### config.mk
export PLATFORM = asap7
export DESIGN_NAME = flow_key_extractor
export DESIGN_NICKNAME = d
export VERILOG_FILES = /design/src/rtl/flow_key_extractor_pkg.sv /design/src/rtl/flow_key_fifo.sv /design/src/rtl/flow_key_extractor.sv
export SDC_FILE = /design/constraint.sdc
export NUM_CORES = 1
export LEC_CHECK = 0
export BUFFER_PORTS_ARGS = -buffer_cell BUFx2_ASAP7_75t_R
export CELL_PAD_IN_SITES_DETAIL_PLACEMENT = 0
export CELL_PAD_IN_SITES_GLOBAL_PLACEMENT = 2
export CORE_UTILIZATION = 27
export CORNER = BC
export CTS_BUF_LIST = BUFx8_ASAP7_75t_R
export CTS_CLUSTER_SIZE = 40
export DETAILED_ROUTE_END_ITERATION = 8
export PLACE_DENSITY = 0.65
export SETUP_SLACK_MARGIN = 20.0
export SLEW_MARGIN = 15
export SYNTH_ARGS = -nofsm -noshare
export SYNTH_HDL_FRONTEND = slang
export SYNTH_HIERARCHICAL = 1
export SYNTH_MINIMUM_KEEP_SIZE = 0
export SYNTH_SLANG_ARGS = --single-unit
### constraint.sdc
# times in ps, capacitances in fF
create_clock -name clk -period 705 [get_ports clk]
set_clock_uncertainty 15 [all_clocks]
set_input_delay 70.5 -clock clk [delete_from_list [all_inputs] [get_ports clk]]
set_output_delay 70.5 -clock clk [all_outputs]
set_load 2 [all_outputs]
### src/rtl/flow_key_extractor_pkg.sv
// Shared constants, FSM state type and the packed flow-key record used by the
// extractor and by the classifier lookup side.
package flow_key_extractor_pkg;

  localparam logic [7:0]  IOQ_CTRL_DEF   = 8'hFF;
  localparam logic [15:0] ETHERTYPE_IPV4 = 16'h0800;
  localparam logic [7:0]  PROTO_TCP      = 8'd6;
  localparam logic [7:0]  PROTO_UDP      = 8'd17;
  localparam int          KEY_W          = 120;

  typedef enum logic [1:0] {
    S_IDLE = 2'd0,
    S_HDR  = 2'd1,
    S_DATA = 2'd2
  } state_t;

  // MSB-first layout; total width equals KEY_W
  typedef struct packed {
    logic [31:0] src_ip;
    logic [31:0] dst_ip;
    logic [15:0] src_port;
    logic [15:0] dst_port;
    logic [7:0]  proto;
    logic [15:0] ip_len;
  } flow_key_t;

endpackage

### src/rtl/flow_key_fifo.sv
// Synchronous key FIFO with occupancy count; head is shown from registered
// storage and reads as zero while empty.
module flow_key_fifo #(
  parameter int DEPTH = 4,
  parameter int WIDTH = 120
) (
  input  logic                       clk,
  input  logic                       reset,
  input  logic                       push,
  input  logic [WIDTH-1:0]           din,
  input  logic                       pop,
  output logic [WIDTH-1:0]           dout,
  output logic                       valid,
  output logic [$clog2(DEPTH):0]     count
);

  localparam int AW = $clog2(DEPTH);
  localparam logic [AW:0] FULL_CNT = (AW+1)'(DEPTH);

  logic [WIDTH-1:0] mem [DEPTH];
  logic [AW-1:0]    wr_ptr;
  logic [AW-1:0]    rd_ptr;
  logic             do_push;
  logic             do_pop;

  assign valid   = (count != '0);
  assign do_pop  = pop & valid;
  assign do_push = push & ((count != FULL_CNT) | do_pop);
  assign dout    = valid ? mem[rd_ptr] : '0;

  always_ff @(posedge clk) begin
    if (do_push) mem[wr_ptr] <= din;
  end

  always_ff @(posedge clk) begin
    if (reset) begin
      wr_ptr <= '0;
      rd_ptr <= '0;
      count  <= '0;
    end else begin
      if (do_push) wr_ptr <= wr_ptr + 1'b1;
      if (do_pop)  rd_ptr <= rd_ptr + 1'b1;
      case ({do_push, do_pop})
        2'b10:   count <= count + 1'b1;
        2'b01:   count <= count - 1'b1;
        default: count <= count;
      endcase
    end
  end

endmodule

### src/rtl/flow_key_extractor.sv
// 1-cycle pass-through stage that parses Ethernet/IPv4/L4 headers and queues
// one flow key per IPv4 packet on a valid/ready side channel.
//
// state  | meaning
// IDLE   | between packets, waiting for an IOQ module header
// HDR    | inside module headers of a packet
// DATA   | inside packet data words, idx counts words (saturates at 7)
module flow_key_extractor
  import flow_key_extractor_pkg::*;
#(
  parameter int         KEY_FIFO_DEPTH = 4,
  parameter logic [7:0] IOQ_CTRL       = IOQ_CTRL_DEF
) (
  input  logic        clk,
  input  logic        reset,
  input  logic [63:0] in_data,
  input  logic [7:0]  in_ctrl,
  input  logic        in_wr,
  output logic        in_rdy,
  output logic [63:0] out_data,
  output logic [7:0]  out_ctrl,
  output logic        out_wr,
  input  logic        out_rdy,
  output logic        key_valid,
  input  logic        key_rdy,
  output logic [31:0] key_src_ip,
  output logic [31:0] key_dst_ip,
  output logic [15:0] key_src_port,
  output logic [15:0] key_dst_port,
  output logic [7:0]  key_proto,
  output logic [15:0] key_ip_len,
  output logic [31:0] stat_pkts,
  output logic [31:0] stat_keys,
  output logic [31:0] stat_nokey
);

  localparam int CW = $clog2(KEY_FIFO_DEPTH) + 1;
  localparam logic [CW-1:0] RDY_MAX = CW'(KEY_FIFO_DEPTH - 2);

  state_t      state, state_next;
  logic [2:0]  idx, idx_next;
  logic        accept, sop, pkt_end, cap_en;
  logic        push_pend, key_push, got_key, is_ipv4, l4_ok;
  logic [15:0] ethertype, ip_len, sport, dport;
  logic [7:0]  ver_ihl, proto;
  logic [31:0] src_ip, dst_ip;
  logic [CW-1:0] fifo_count;
  flow_key_t   key_din, key_head;

  // Leaving room for one entry guarantees the deferred push always fits
  assign in_rdy = out_rdy & (fifo_count <= RDY_MAX);
  assign accept = in_wr & in_rdy;
  assign sop    = accept & (in_ctrl == IOQ_CTRL);

  always_ff @(posedge clk) begin
    if (reset) begin
      out_data <= '0;
      out_ctrl <= '0;
      out_wr   <= 1'b0;
    end else begin
      out_data <= in_data;
      out_ctrl <= in_ctrl;
      out_wr   <= accept;
    end
  end

  always_ff @(posedge clk) begin
    if (reset) begin
      state <= S_IDLE;
      idx   <= '0;
    end else begin
      state <= state_next;
      idx   <= idx_next;
    end
  end

  always_comb begin
    state_next = state;
    idx_next   = idx;
    pkt_end    = 1'b0;
    cap_en     = 1'b0;
    if (accept) begin
      case (state)
        S_IDLE: if (in_ctrl == IOQ_CTRL) state_next = S_HDR;
        S_HDR: begin
          if (in_ctrl == IOQ_CTRL) begin
            pkt_end = 1'b1;
          end else if (in_ctrl == 8'h00) begin
            state_next = S_DATA;
            idx_next   = 3'd1;
          end
        end
        S_DATA: begin
          if (in_ctrl == 8'h00) begin
            cap_en = 1'b1;
            if (idx != 3'd7) idx_next = idx + 3'd1;
          end else begin
            pkt_end    = 1'b1;
            state_next = (in_ctrl == IOQ_CTRL) ? S_HDR : S_IDLE;
          end
        end
        default: state_next = S_IDLE;
      endcase
    end
  end

  always_ff @(posedge clk) begin
    if (reset) begin
      ethertype <= '0;
      ver_ihl   <= '0;
      ip_len    <= '0;
      proto     <= '0;
      src_ip    <= '0;
      dst_ip    <= '0;
      sport     <= '0;
      dport     <= '0;
      push_pend <= 1'b0;
    end else begin
      push_pend <= cap_en & (idx == 3'd4);
      if (cap_en) begin
        case (idx)
          3'd1: begin
            ethertype <= in_data[31:16];
            ver_ihl   <= in_data[15:8];
          end
          3'd2: begin
            ip_len <= in_data[63:48];
            proto  <= in_data[7:0];
          end
          3'd3: begin
            src_ip        <= in_data[47:16];
            dst_ip[31:16] <= in_data[15:0];
          end
          3'd4: begin
            dst_ip[15:0] <= in_data[63:48];
            sport        <= in_data[47:32];
            dport        <= in_data[31:16];
          end
          default: ;
        endcase
      end
    end
  end

  assign is_ipv4  = (ethertype == ETHERTYPE_IPV4) & (ver_ihl[7:4] == 4'd4);
  assign l4_ok    = (ver_ihl == 8'h45) & ((proto == PROTO_TCP) | (proto == PROTO_UDP));
  assign key_push = push_pend & is_ipv4;

  assign key_din.src_ip   = src_ip;
  assign key_din.dst_ip   = dst_ip;
  assign key_din.src_port = l4_ok ? sport : 16'h0;
  assign key_din.dst_port = l4_ok ? dport : 16'h0;
  assign key_din.proto    = proto;
  assign key_din.ip_len   = ip_len;

  // A push landing on the same cycle as the next SOP belongs to the old packet
  always_ff @(posedge clk) begin
    if (reset) begin
      got_key    <= 1'b0;
      stat_pkts  <= '0;
      stat_keys  <= '0;
      stat_nokey <= '0;
    end else begin
      if (sop)           got_key <= 1'b0;
      else if (key_push) got_key <= 1'b1;
      if (sop)      stat_pkts <= stat_pkts + 32'd1;
      if (key_push) stat_keys <= stat_keys + 32'd1;
      if (pkt_end & ~(got_key | key_push)) stat_nokey <= stat_nokey + 32'd1;
    end
  end

  flow_key_fifo #(
    .DEPTH (KEY_FIFO_DEPTH),
    .WIDTH (KEY_W)
  ) u_key_fifo (
    .clk   (clk),
    .reset (reset),
    .push  (key_push),
    .din   (key_din),
    .pop   (key_rdy),
    .dout  (key_head),
    .valid (key_valid),
    .count (fifo_count)
  );

  assign key_src_ip   = key_head.src_ip;
  assign key_dst_ip   = key_head.dst_ip;
  assign key_src_port = key_head.src_port;
  assign key_dst_port = key_head.dst_port;
  assign key_proto    = key_head.proto;
  assign key_ip_len   = key_head.ip_len;

endmodule

==> run_results.csv, run 1 <==
group,metric,value,unit
run_status,status,"complete, no violations",
logic_synthesis,syn_nets,4163,
power,p_comb_share,2.3,%
clock_network,htreeDepth,3,
power,power_per_cell_area,5790,nW/um^2
layout,nFillCells,8860,
die,initial_core_util,27.2,%
timing,tightest_slew,235,ps
place,hpwl,9040,um
global_route,grt_pass1_vias,32600,
timing,slew_violations,0,
routing,vias,36200,
routing,vias_per_cell,7.41,
timing,setup_viol,0,
place,place_area,541,sq um
logic_synthesis,synth_top_area_share,45.1,%
worst_setup_path,critPathKind,"flop to flop",
routing,ant_nets,0,
worst_setup_path,ff2ff_setup_slack,225,ps
logic_synthesis,ys_seq_area_share,45.1,%
global_route,grtUsageTotal,8.06,%
clock_network,cts_tree,"built",
routing,wl,14600,um
worst_setup_path,worst_setup_path_start_kind,"flop",
clock_network,clock-sinks,809,
timing,fin_hold_ws,9.84,ps
timing,timing.final.crit_share,68.1,%
power,ir_worst_vdd,2340,uV
power,power_frac_clock,45.6,%
logic_synthesis,syn_area,524,sq um
logic_synthesis,synth.largest_area_cell,"DFFHQNx1",
layout,multi_input_area,238,sq um
power,p_int,2.62,mW
logic_synthesis,async_flop_share,0,%
logic_synthesis,netlist_top_cells_area,"DFFHQNx1 (45%), AO21x1 (9.4%), OA211x2 (8.7%)",
global_route,grt_pass1_wl,20800,um
power,seqPwrFrac,52.1,%
power,p_sw_share,21.5,%
timing,hold_viol,0,
power,p_switching,718,uW
worst_setup_path,cp_max_fo,41,
worst_setup_path,critPathRequiredTime,762,ps
place,place_ws,251,ps
logic_synthesis,synth.distinct_cells,39,
min_path,hp-class,"primary input to flop",
run,max_cap_viol_count,0,
routing,firstDrtPassIters,4,
power,power.leakage,399,nW
die,die_x,46.0,um
routing,drc,0,
layout,area_growth,10.0,%
layout,layout.nets,4476,
timing,setup_tns,0,ps
power,power,3.34,mW
place,gp_congestion,0.543,
timing,rsz0062_at_grt,"no",
layout,diodes,0,
timing,period_needed,480,ps
layout,drive_gt1_share,32.2,%
timing,setup_slack,225,ps
die,coreArea,1920,sq um
die,num_rows,162,
global_route,grt_overflow,0,
timing,fmax,2080,MHz
worst_setup_path,crit_arrival,538,ps
layout,design_area,576,sq um
layout,regArea,236,sq um
worst_setup_path,end_kind,"flop",
logic_synthesis,yosys_warnings,33,
logic_synthesis,syn_avg_cell_area,0.128,sq um
routing,drtIter0Drc,812,
timing,max-slew-margin-rel,26.6,%
logic_synthesis,synth.ff_latch_count,809,
clock_network,cts_buffers,100,
logic_synthesis,yosys_most_used_dff,"DFFHQNx1",
clock_network,clk_pin_slew,13,ps
routing,routedWlPerCell,2.99,um
clock_network,cts-root-buf,"BUFx8",
place,io_buffers,367,
die,fp.dieH,46.0,um
clock_network,ctsLongestPathBuffers,3,
die,pin_count,368,
global_route,grt_max_degree,121,
die,die-area,2120,sq um
logic_synthesis,synthCells,4086,
clock_network,clk_latency,78,ps
flip-flops by register name, summed over array words and instances, names as in the netlist, 2 cells and up, named ones only:
signal	count
u_key_fifo/wr_ptr	2
out_ctrl	8
stat_keys	32
dport	16
u_key_fifo/count	3
proto	8
stat_pkts	32
dst_ip	32
out_data	64
ethertype	16
stat_nokey	32
idx	3
sport	16
ip_len	16
u_key_fifo/rd_ptr	2
src_ip	32
u_key_fifo/mem	480
ver_ihl	8
state	2
layout by cell type, fill, tap and decap left out, drive strengths merged:
cell      n
AND2    134
AOI211    3
AND4     13
DFFHQN  809
OR4      55
OA211   390
INV     577
NAND3     3
OA33      1
OR3      63
AO221     1
AO31      4
AO211     1
NOR3      5
AND5      3
AO32      2
XOR2      2
BUF     668
OAI21    20
AOI21   132
OA21    130
NOR2    297
AND3    167
OR5      28
AO21    565
NAND2   331
XNOR2    53
OR2      20
power by group through the flow:
stage	sequential, mW	combinational (mW)	clock [mW]
floorplan	1.79	0.0312	0
global placement	1.79	0.0646	0
detailed placement	1.79	0.0643	0
CTS	1.74	0.0792	1.55
global route	1.74	0.0822	1.61
finish	1.74	0.0777	1.52
cells by family after synthesis:
kind of cell | count (synthesis) | synth area share (%)
XOR/XNOR | 55 | 1.68
AND/OR/NAND/NOR | 1119 | 19.2
buffers and inverters | 854 | 9.55
flip-flops | 809 | 45.1
AO/OA/AOI/OAI | 1249 | 24.5
cell type report:
type                       count  area share (%)
timing repair buffer         538            7.22
inverter                     527            4.01
sequential                   809            41.0
tap                          406            2.06
clock inverter                50           0.458
clock buffer                 130            3.95
multi-input combinational   2423            41.3
path summary, 6_finish.rpt:
check / start / endpoint / cells past startpoint
setup reg to reg: ethertype[9]$_SDFFE_PP0P_ / u_key_fifo/mem[1][35]$_DFFE_PP_ / 11
hold reg to reg: stat_keys[29]$_SDFFE_PP0P_ / stat_keys[29]$_SDFFE_PP0P_ / 1
hold / removal: in_data[42] / out_data[42]$_SDFF_PP0_ / 3
setup / recovery: ethertype[9]$_SDFFE_PP0P_ / u_key_fifo/mem[1][35]$_DFFE_PP_ / 11
through the flow:
stage                     util, %  std cells
after floorplan                 -       4086
after global placement       28.1       4580
after detailed placement     28.1       4580
after CTS                    29.9       4879
after global routing         30.0       4883
final                        30.0       4883
critical path, stage by stage, from the launching register on:
cell and delay (ps):
DFFHQNx1 40, AND4x1 17, AND5x1 24, NAND3x1 14, BUFx3 22, INVx1 54
OA211x2 72, AND2x4 42, BUFx16f 36, BUFx16f 22, BUFx3 32, AO21x1 17
cells in the mapped netlist (5+ instances only):
| cell type | count |
|---|---|
| AND2x2 | 133 |
| AND3x1 | 163 |
| AND4x1 | 13 |
| AO21x1 | 564 |
| AOI21x1 | 132 |
| BUFx2 | 256 |
| BUFx3 | 19 |
| BUFx4f | 37 |
| BUFx6f | 14 |
| DFFHQNx1 | 809 |
| INVx1 | 527 |
| NAND2x1 | 330 |
| NOR2x1 | 297 |
| NOR3x1 | 5 |
| OA211x2 | 390 |
| OA21x2 | 130 |
| OAI21x1 | 20 |
| OR2x2 | 19 |
| OR3x1 | 62 |
| OR4x1 | 53 |
| OR5x1 | 28 |
| XNOR2x2 | 53 |
layer usage:
| layer | up-vias | GRT usage (%) | wire (um) |
|---|---|---|---|
| M7 | - | 0 | 0 |
| M6 | 0 | 0 | 0 |
| M5 | 2 | 1.48 | 377 |
| M4 | 299 | 3.02 | 1230 |
| M3 | 1553 | 15.5 | 6670 |
| M2 | 20100 | 19.4 | 6330 |
| M1 | 14200 | - | - |
repair_timing:
| action | 4_1_cts | 5_1_grt |
|---|---|---|
| setup buffers | 0 | 0 |
| endpoints found under the hold margin | 217 | 0 |
| resized for setup | 0 | 0 |
| hold buffers | 119 | 0 |
No activity file was read; power rests on OpenSTA's default activity.
==> run 2: changes to the inputs <==
--- a/config.mk
+++ b/config.mk
@@ -5,6 +5,7 @@
 export SDC_FILE = /design/constraint.sdc
 export NUM_CORES = 1
 export LEC_CHECK = 0
+export ABC_AREA = 1
 export BUFFER_PORTS_ARGS = -buffer_cell BUFx2_ASAP7_75t_R
 export CELL_PAD_IN_SITES_DETAIL_PLACEMENT = 0
 export CELL_PAD_IN_SITES_GLOBAL_PLACEMENT = 2
==> constraint.sdc (replaced) <==
# times in ps, capacitances in fF
create_clock -name clk -period 460 [get_ports clk]
set_clock_uncertainty 15 [all_clocks]
set_input_delay 46 -clock clk [delete_from_list [all_inputs] [get_ports clk]]
set_output_delay 46 -clock clk [all_outputs]
set_load 2 [all_outputs]
==> run 2 against run 1 <==
Compared with the run above: hold slack improved by 3.1 ps; total power grew 58%; via count up 7.3%; clock power rose by 61%; wire length is 8.9% higher; global-route usage grew 0.13 points; count of clock-buffer cells in the layout is 4 higher; combinational power grew 140%; sequential share of layout area fell by 4.1 points; synthesized cell count rose by 6.6%; utilization is 0.74 points higher.
==> run_results.csv, run 2 <==
group,metric,value,unit
run_status,status,"complete, no violations",
min_path,hp-class,"primary input to flop",
die,fp.dieH,47.8,um
routing,vias_per_cell,7.14,
layout,multi_input_area,288,sq um
logic_synthesis,synthCells,4356,
layout,final_cell_mix,"DFFHQNx1 (807), BUFx2 (671), NAND2x1 (611)",
clock_network,htreeDepth,3,
worst_setup_path,r2r-end,"u_key_fifo/mem[0][74]$_DFFE_PP_",
clock_network,ctsLongestPathBuffers,3,
layout,reg_top3,"u_key_fifo/mem (480), out_data (64)",
worst_setup_path,critPathRequiredTime,399,ps
place,io_buffers,367,
routing,drtIter0Drc,583,
logic_synthesis,synth.ff_latch_count,809,
routing,wl_m2,7040,um
clock_network,clk_pin_slew,12,ps
power,p_switching,1.18,mW
global_route,grt_pass1_wl,22800,um
worst_setup_path,cp.depth,6,
die,initial_core_util,27.1,%
clock_network,cts_buffers,104,
logic_synthesis,netlist_top_cells_area,"DFFHQNx1 (42%), AOI21x1 (12%), NAND2x1 (9.4%)",
power,power.leakage,411,nW
worst_setup_path,ff2ff_setup_slack,75,ps
logic_synthesis,syn_avg_cell_area,0.130,sq um
routing,drc,0,
routing,vias,38800,
clock_network,clock-sinks,809,
layout,area_growth,13.1,%
routing,wl,15900,um
timing,timing.final.crit_share,91.9,%
power,p_int,4.10,mW
timing,fmax,2370,MHz
logic_synthesis,synthTopCellsByCount,"DFFHQNx1 (809), NAND2x1 (611), AOI21x1 (598)",
logic_synthesis,synth_top_area_share,41.7,%
worst_setup_path,rr_startpoint,"ver_ihl[6]$_SDFFE_PP0P_",
worst_setup_path,crit_chain,"BUFx6f -> BUFx16f -> AO21x1 -> AO21x1 -> AOI21x1 -> BUFx2",
layout,layout.nets,5004,
timing,period_needed,423,ps
layout,regArea,236,sq um
worst_setup_path,crit_arrival,362,ps
routing,firstDrtPassIters,4,
logic_synthesis,post-synth-top-count-cell,"DFFHQNx1",
global_route,grt_overflow,0,
timing,setup_tns,0,ps
clock_network,cts_tree,"built",
power,p_comb_share,3.5,%
worst_setup_path,critPathSlowestCell,"DFFHQNx3",
routing,routedWlPerCell,2.92,um
routing,route.m3.wl,7320,um
worst_setup_path,critPathTopFamily,"buffers and inverters",
layout,mostFrequentLayoutCell,"DFFHQNx1",
routing,wl_m4,1190,um
worst_setup_path,critPathKind,"flop to output pin",
logic_synthesis,yosys_warnings,33,
worst_setup_path,rr_worst_depth,12,
logic_synthesis,async_flop_share,0,%
timing,slew_violations,0,
logic_synthesis,yosys_most_used_dff,"DFFHQNx1",
place,gp_congestion,0.545,
worst_setup_path,end_kind,"output pin",
timing,tightest_slew,249,ps
clock_network,clk_latency,79,ps
clock_network,hold_buffers,303,
run,max_cap_viol_count,0,
die,coreArea,2090,sq um
worst_setup_path,max_stage_delay,70,ps
worst_setup_path,cp_max_fo,60,
global_route,grt_pass1_vias,35700,
logic_synthesis,synth.largest_area_cell,"DFFHQNx1",
routing,ant_nets,0,
power,p_sw_share,22.4,%
layout,nFillCells,9754,
die,pin_count,368,
global_route,grt_max_degree,127,
layout,diodes,0,
timing,hold_viol,0,
global_route,grtUsageTotal,8.19,%
worst_setup_path,path_buf_inv,3,
power,power,5.29,mW
timing,rsz0062_at_grt,"no",
power,power_per_cell_area,8250,nW/um^2
power,ir_worst_vdd,3100,uV
die,num_rows,169,
logic_synthesis,synth.distinct_cells,33,
layout,drive_gt1_share,27.7,%
timing,max-slew-margin-rel,22.2,%
worst_setup_path,critPathMostFrequentCell,"AO21x1",
timing,fin_hold_ws,12.9,ps
layout,largest_reg_flops,480,
clock_network,postCtsResizedCells,0,
logic_synthesis,syn_nets,4433,
power,power_frac_clock,46.1,%
worst_setup_path,worst_setup_path_start_kind,"flop",
place,hpwl,10800,um
clock_network,cts-root-buf,"BUFx8",
power,seqPwrFrac,50.4,%
worst_setup_path,crit_end,"key_src_ip[20]",
die,die_x,47.8,um
layout,largest-register,"u_key_fifo/mem",
logic_synthesis,syn_area,566,sq um
timing,setup_viol,0,
logic_synthesis,ys_seq_area_share,41.7,%
clock_network,cts_setup_buffers,0,
die,die-area,2280,sq um
## run 2: cell count changes in the layout (fill, tap and decap cells not counted), moves of 126 or more
cell and change:
AND3x1 -126, INVx1 -137, NAND2x1 +284, OA211x2 -389
AOI21x1 +466, BUFx2 +185
## run 2: power groups by stage
stage,clock network [mW],logic [mW],registers (mW)
after floorplan,0,0.0612,2.75
after global placement,0,0.130,2.75
after detailed placement,0,0.129,2.75
after CTS,2.48,0.185,2.67
after global routing,2.57,0.194,2.66
final,2.44,0.186,2.67
## run 2: layer usage
metal / share of wire, % / up-vias / global-route usage (%)
M1: - / 15300 / -
M2: 44 / 22000 / 20.0
M3: 46 / 1333 / 15.9
M4: 7.5 / 289 / 2.77
M5: 2.3 / 0 / 1.32
M6: 0 / 0 / 0
M7: 0 / - / 0
## run 2: worst min-delay path, stage by stage
cell and delay, ps:
BUFx2 10, BUFx2 12, BUFx2 12, BUFx2 17
NAND2x1 12, AOI21x1 7
## run 2: cell families after synthesis
group | count (synthesis) | share of synthesized area, %
flip-flops | 809 | 41.7
AO/OA/AOI/OAI | 1493 | 27.6
buffers and inverters | 688 | 7.60
XOR/XNOR | 33 | 0.935
AND/OR/NAND/NOR | 1333 | 22.3
## run 2: final cells by class
type,instances,area share [%]
Sequential cell,809,36.8
Clock buffer,134,3.66
Tap cell,423,1.93
Timing Repair Buffer,761,9.34
Clock inverter,60,0.644
Inverter,392,2.70
Multi-Input combinational cell,2859,44.9
## run 2: stage by stage
step / worst slack [ps] / instance area, sq um / util (%) / std cells
finish: 37.4 / 641 / 30.7 / 5438
global route: 21.3 / 641 / 30.7 / 5438
CTS: 30.1 / 640 / 30.7 / 5434
detailed placement: 80.6 / 590 / 28.3 / 4937
global placement: 81.5 / 590 / 28.3 / 4936
floorplan: 168 / 566 / - / 4356
## run 2: worst min path at each step
stage | start | endpoint | slack, ps | depth (start not counted)
2_1_floorplan | u_key_fifo/mem[0][24]$_DFFE_PP_ | u_key_fifo/mem[0][24]$_DFFE_PP_ | 20 | 1
6_report | in_data[46] | sport[14]$_SDFFE_PP0P_ | 13 | 6
3_5_place_dp | u_key_fifo/mem[0][23]$_DFFE_PP_ | u_key_fifo/mem[0][23]$_DFFE_PP_ | 21 | 1
5_1_grt | in_data[35] | sport[3]$_SDFFE_PP0P_ | 6 | 6
3_3_place_gp | u_key_fifo/mem[0][27]$_DFFE_PP_ | u_key_fifo/mem[0][27]$_DFFE_PP_ | 21 | 1
4_1_cts | in_data[35] | sport[3]$_SDFFE_PP0P_ | 0.04 | 6
==> run 3: changes to the inputs <==
--- a/config.mk
+++ b/config.mk
@@ -5,7 +5,6 @@
 export SDC_FILE = /design/constraint.sdc
 export NUM_CORES = 1
 export LEC_CHECK = 0
-export ABC_AREA = 1
 export BUFFER_PORTS_ARGS = -buffer_cell BUFx2_ASAP7_75t_R
 export CELL_PAD_IN_SITES_DETAIL_PLACEMENT = 0
 export CELL_PAD_IN_SITES_GLOBAL_PLACEMENT = 2
==> run 3 against run 2 <==
Compared with the run above: maximum frequency is 7.9% higher; critical path type unchanged; register-to-register slack better by 7 ps; via count is 4.3% lower; hold slack worse by 0.53 ps; largest cell class unchanged; largest power group unchanged.
==> run_results.csv, run 3 (synthesis gave the netlist of run 1 again) <==
group,metric,value,unit
global_route,grt_pass1_wl,21200,um
routing,ant_nets,0,
worst_setup_path,crit_arrival,330,ps
power,power_per_cell_area,8580,nW/um^2
timing,timing.final.crit_share,85.1,%
clock_network,cts_setup_buffers,0,
place,place_ws,86.7,ps
clock_network,ctsLongestPathBuffers,3,
worst_setup_path,critPathSlowestCell,"DFFHQNx3",
min_path,hp-class,"primary input to flop",
timing,setup_viol,0,
layout,mostFrequentLayoutCell,"DFFHQNx1",
timing,tightest_slew,231,ps
timing,fin_hold_ws,12.4,ps
layout,drive_gt1_share,35.0,%
power,power.leakage,409,nW
worst_setup_path,cp_max_fo,39,
routing,wl,14900,um
layout,stdcell_count,5076,
layout,nFillCells,8873,
place,dp.cells,4608,
worst_setup_path,critPathTopFamily,"flip-flops",
global_route,grt_pass1_vias,33300,
timing,fmax,2550,MHz
clock_network,clk_latency,79,ps
layout,final_util,30.7,%
place,gp_congestion,0.548,
worst_setup_path,end_kind,"output pin",
worst_setup_path,ff2ff_setup_slack,82,ps
worst_setup_path,critPathKind,"flop to output pin",
timing,setup_tns,0,ps
routing,vias_per_cell,7.33,
min_path,min_to,"dst_ip[19]$_SDFFE_PP0P_",
die,coreArea,1920,sq um
worst_setup_path,r2r-end,"dport[9]$_SDFFE_PP0P_",
routing,drtIter0Drc,762,
worst_setup_path,worst_setup_path_start_kind,"flop",
run_status,status,"complete, no violations",
routing,routedWlPerCell,2.94,um
min_path,hold_path.startpoint,"in_data[3]",
timing,period_needed,391,ps
place,place_area,544,sq um
layout,regArea,236,sq um
routing,firstDrtPassIters,4,
place,hpwl,9570,um
worst_setup_path,rr_worst_depth,7,
worst_setup_path,crit_chain,"BUFx6f -> OA211x2 -> OA21x2 -> BUFx2",
clock_network,cts_buffers,101,
layout,final_cell_mix,"DFFHQNx1 (806), BUFx2 (664), AO21x1 (564)",
die,initial_core_util,27.2,%
layout,largest-register,"u_key_fifo/mem",
layout,largest_reg_flops,480,
layout,reg_top3,"u_key_fifo/mem (480), out_data (64)",
clock_network,htreeDepth,3,
clock_network,clk_pin_slew,12,ps
die,die_x,46.0,um
timing,rsz0062_at_grt,"no",
layout,layout.nets,4679,
layout,area_growth,12.7,%
min_path,whs_path_depth,4,
die,die-area,2120,sq um
power,power,5.06,mW
layout,design_area,590,sq um
routing,route.m3.wl,7010,um
clock_network,clock-sinks,809,
routing,wl_m4,1200,um
place,io_buffers,367,
layout,multi_input_area,238,sq um
layout,diodes,0,
global_route,grtUsageTotal,8.24,%
worst_setup_path,max_stage_delay,84,ps
timing,setup_slack,68.6,ps
die,fp.dieH,46.0,um
global_route,grt_overflow,0,
worst_setup_path,rr_startpoint,"u_key_fifo/count[1]$_SDFFE_PP0P_",
timing,max-slew-margin-rel,27.9,%
clock_network,cts-root-buf,"BUFx8",
timing,slew_violations,0,
worst_setup_path,critPathRequiredTime,399,ps
run,max_cap_viol_count,0,
die,num_rows,162,
timing,hold_viol,0,
routing,drc,0,
routing,vias,37200,
die,pin_count,368,
power,ir_worst_vdd,3320,uV
worst_setup_path,path_buf_inv,2,
global_route,grt_max_degree,81,
routing,wl_m2,6410,um
clock_network,cts_tree,"built",
[run 3: changes by cell type in the layout (fill, tap and decap cells not counted), moves of 109 or more]
cell     change
AOI21x1    -466
OA211x2    +389
NAND2x1    -284
INVx1      +137
AND3x1     +126
OA21x2     -124
NOR2x1     -109
OAI21x1    -109
[run 3: what timing repair did]
item	CTS	global route
hold buffers	297	0
gates resized for setup	0	0
hold endpoints to repair	231	0
[run 3: worst max-delay path by stage]
stage | cells after the start | startpoint | end | slack (ps)
final | 4 | flop | key_src_port[12] | 69
after global routing | 4 | flop | key_src_port[15] | 52
after CTS | 4 | flop | key_src_port[12] | 68
after detailed placement | 7 | u_key_fifo/count[1]$_SDFFE_PP0P_ | sport[2]$_SDFFE_PP0P_ | 87
after global placement | 7 | u_key_fifo/count[1]$_SDFFE_PP0P_ | sport[2]$_SDFFE_PP0P_ | 87
after floorplan | 10 | ethertype[7]$_SDFFE_PP0P_ | u_key_fifo/count[2]$_SDFFE_PP0P_ | 166
[run 3: area by class of cell]
class | instances | area share, %
Clock inverter | 49 | 0.482
Timing Repair Buffer | 740 | 9.66
Inverter | 527 | 3.92
Clock buffer | 122 | 3.62
Sequential cell | 809 | 40.0
Tap cell | 406 | 2.01
Multi-Input combinational cell | 2423 | 40.3
[run 3: where the power goes]
part           total (mW)  internal, mW  leakage [nW]  switching, mW
clock network        2.24          1.22          19.9           1.02
registers            2.66          2.66           118        0.00372
logic               0.154        0.0811           271         0.0729
[run 3: worst register-to-register path, delay by kind of cell (launching register included)]
family / cells / stage delay, ps
DFF: 1 / 59
AOI/OAI and AO/OA: 1 / 74
and+or+nand+nor: 4 / 178
buffers and inverters: 2 / 46
[run 3: routing by layer]
| layer | part of all wire [%] | track usage, % | vias up |
|---|---|---|---|
| M1 | - | - | 14600 |
| M2 | 43 | 19.3 | 20700 |
| M3 | 47 | 16.5 | 1563 |
| M4 | 8.0 | 2.86 | 313 |
| M5 | 2.1 | 1.44 | 0 |
| M6 | 0 | 0 | 0 |
| M7 | 0 | 0 | - |
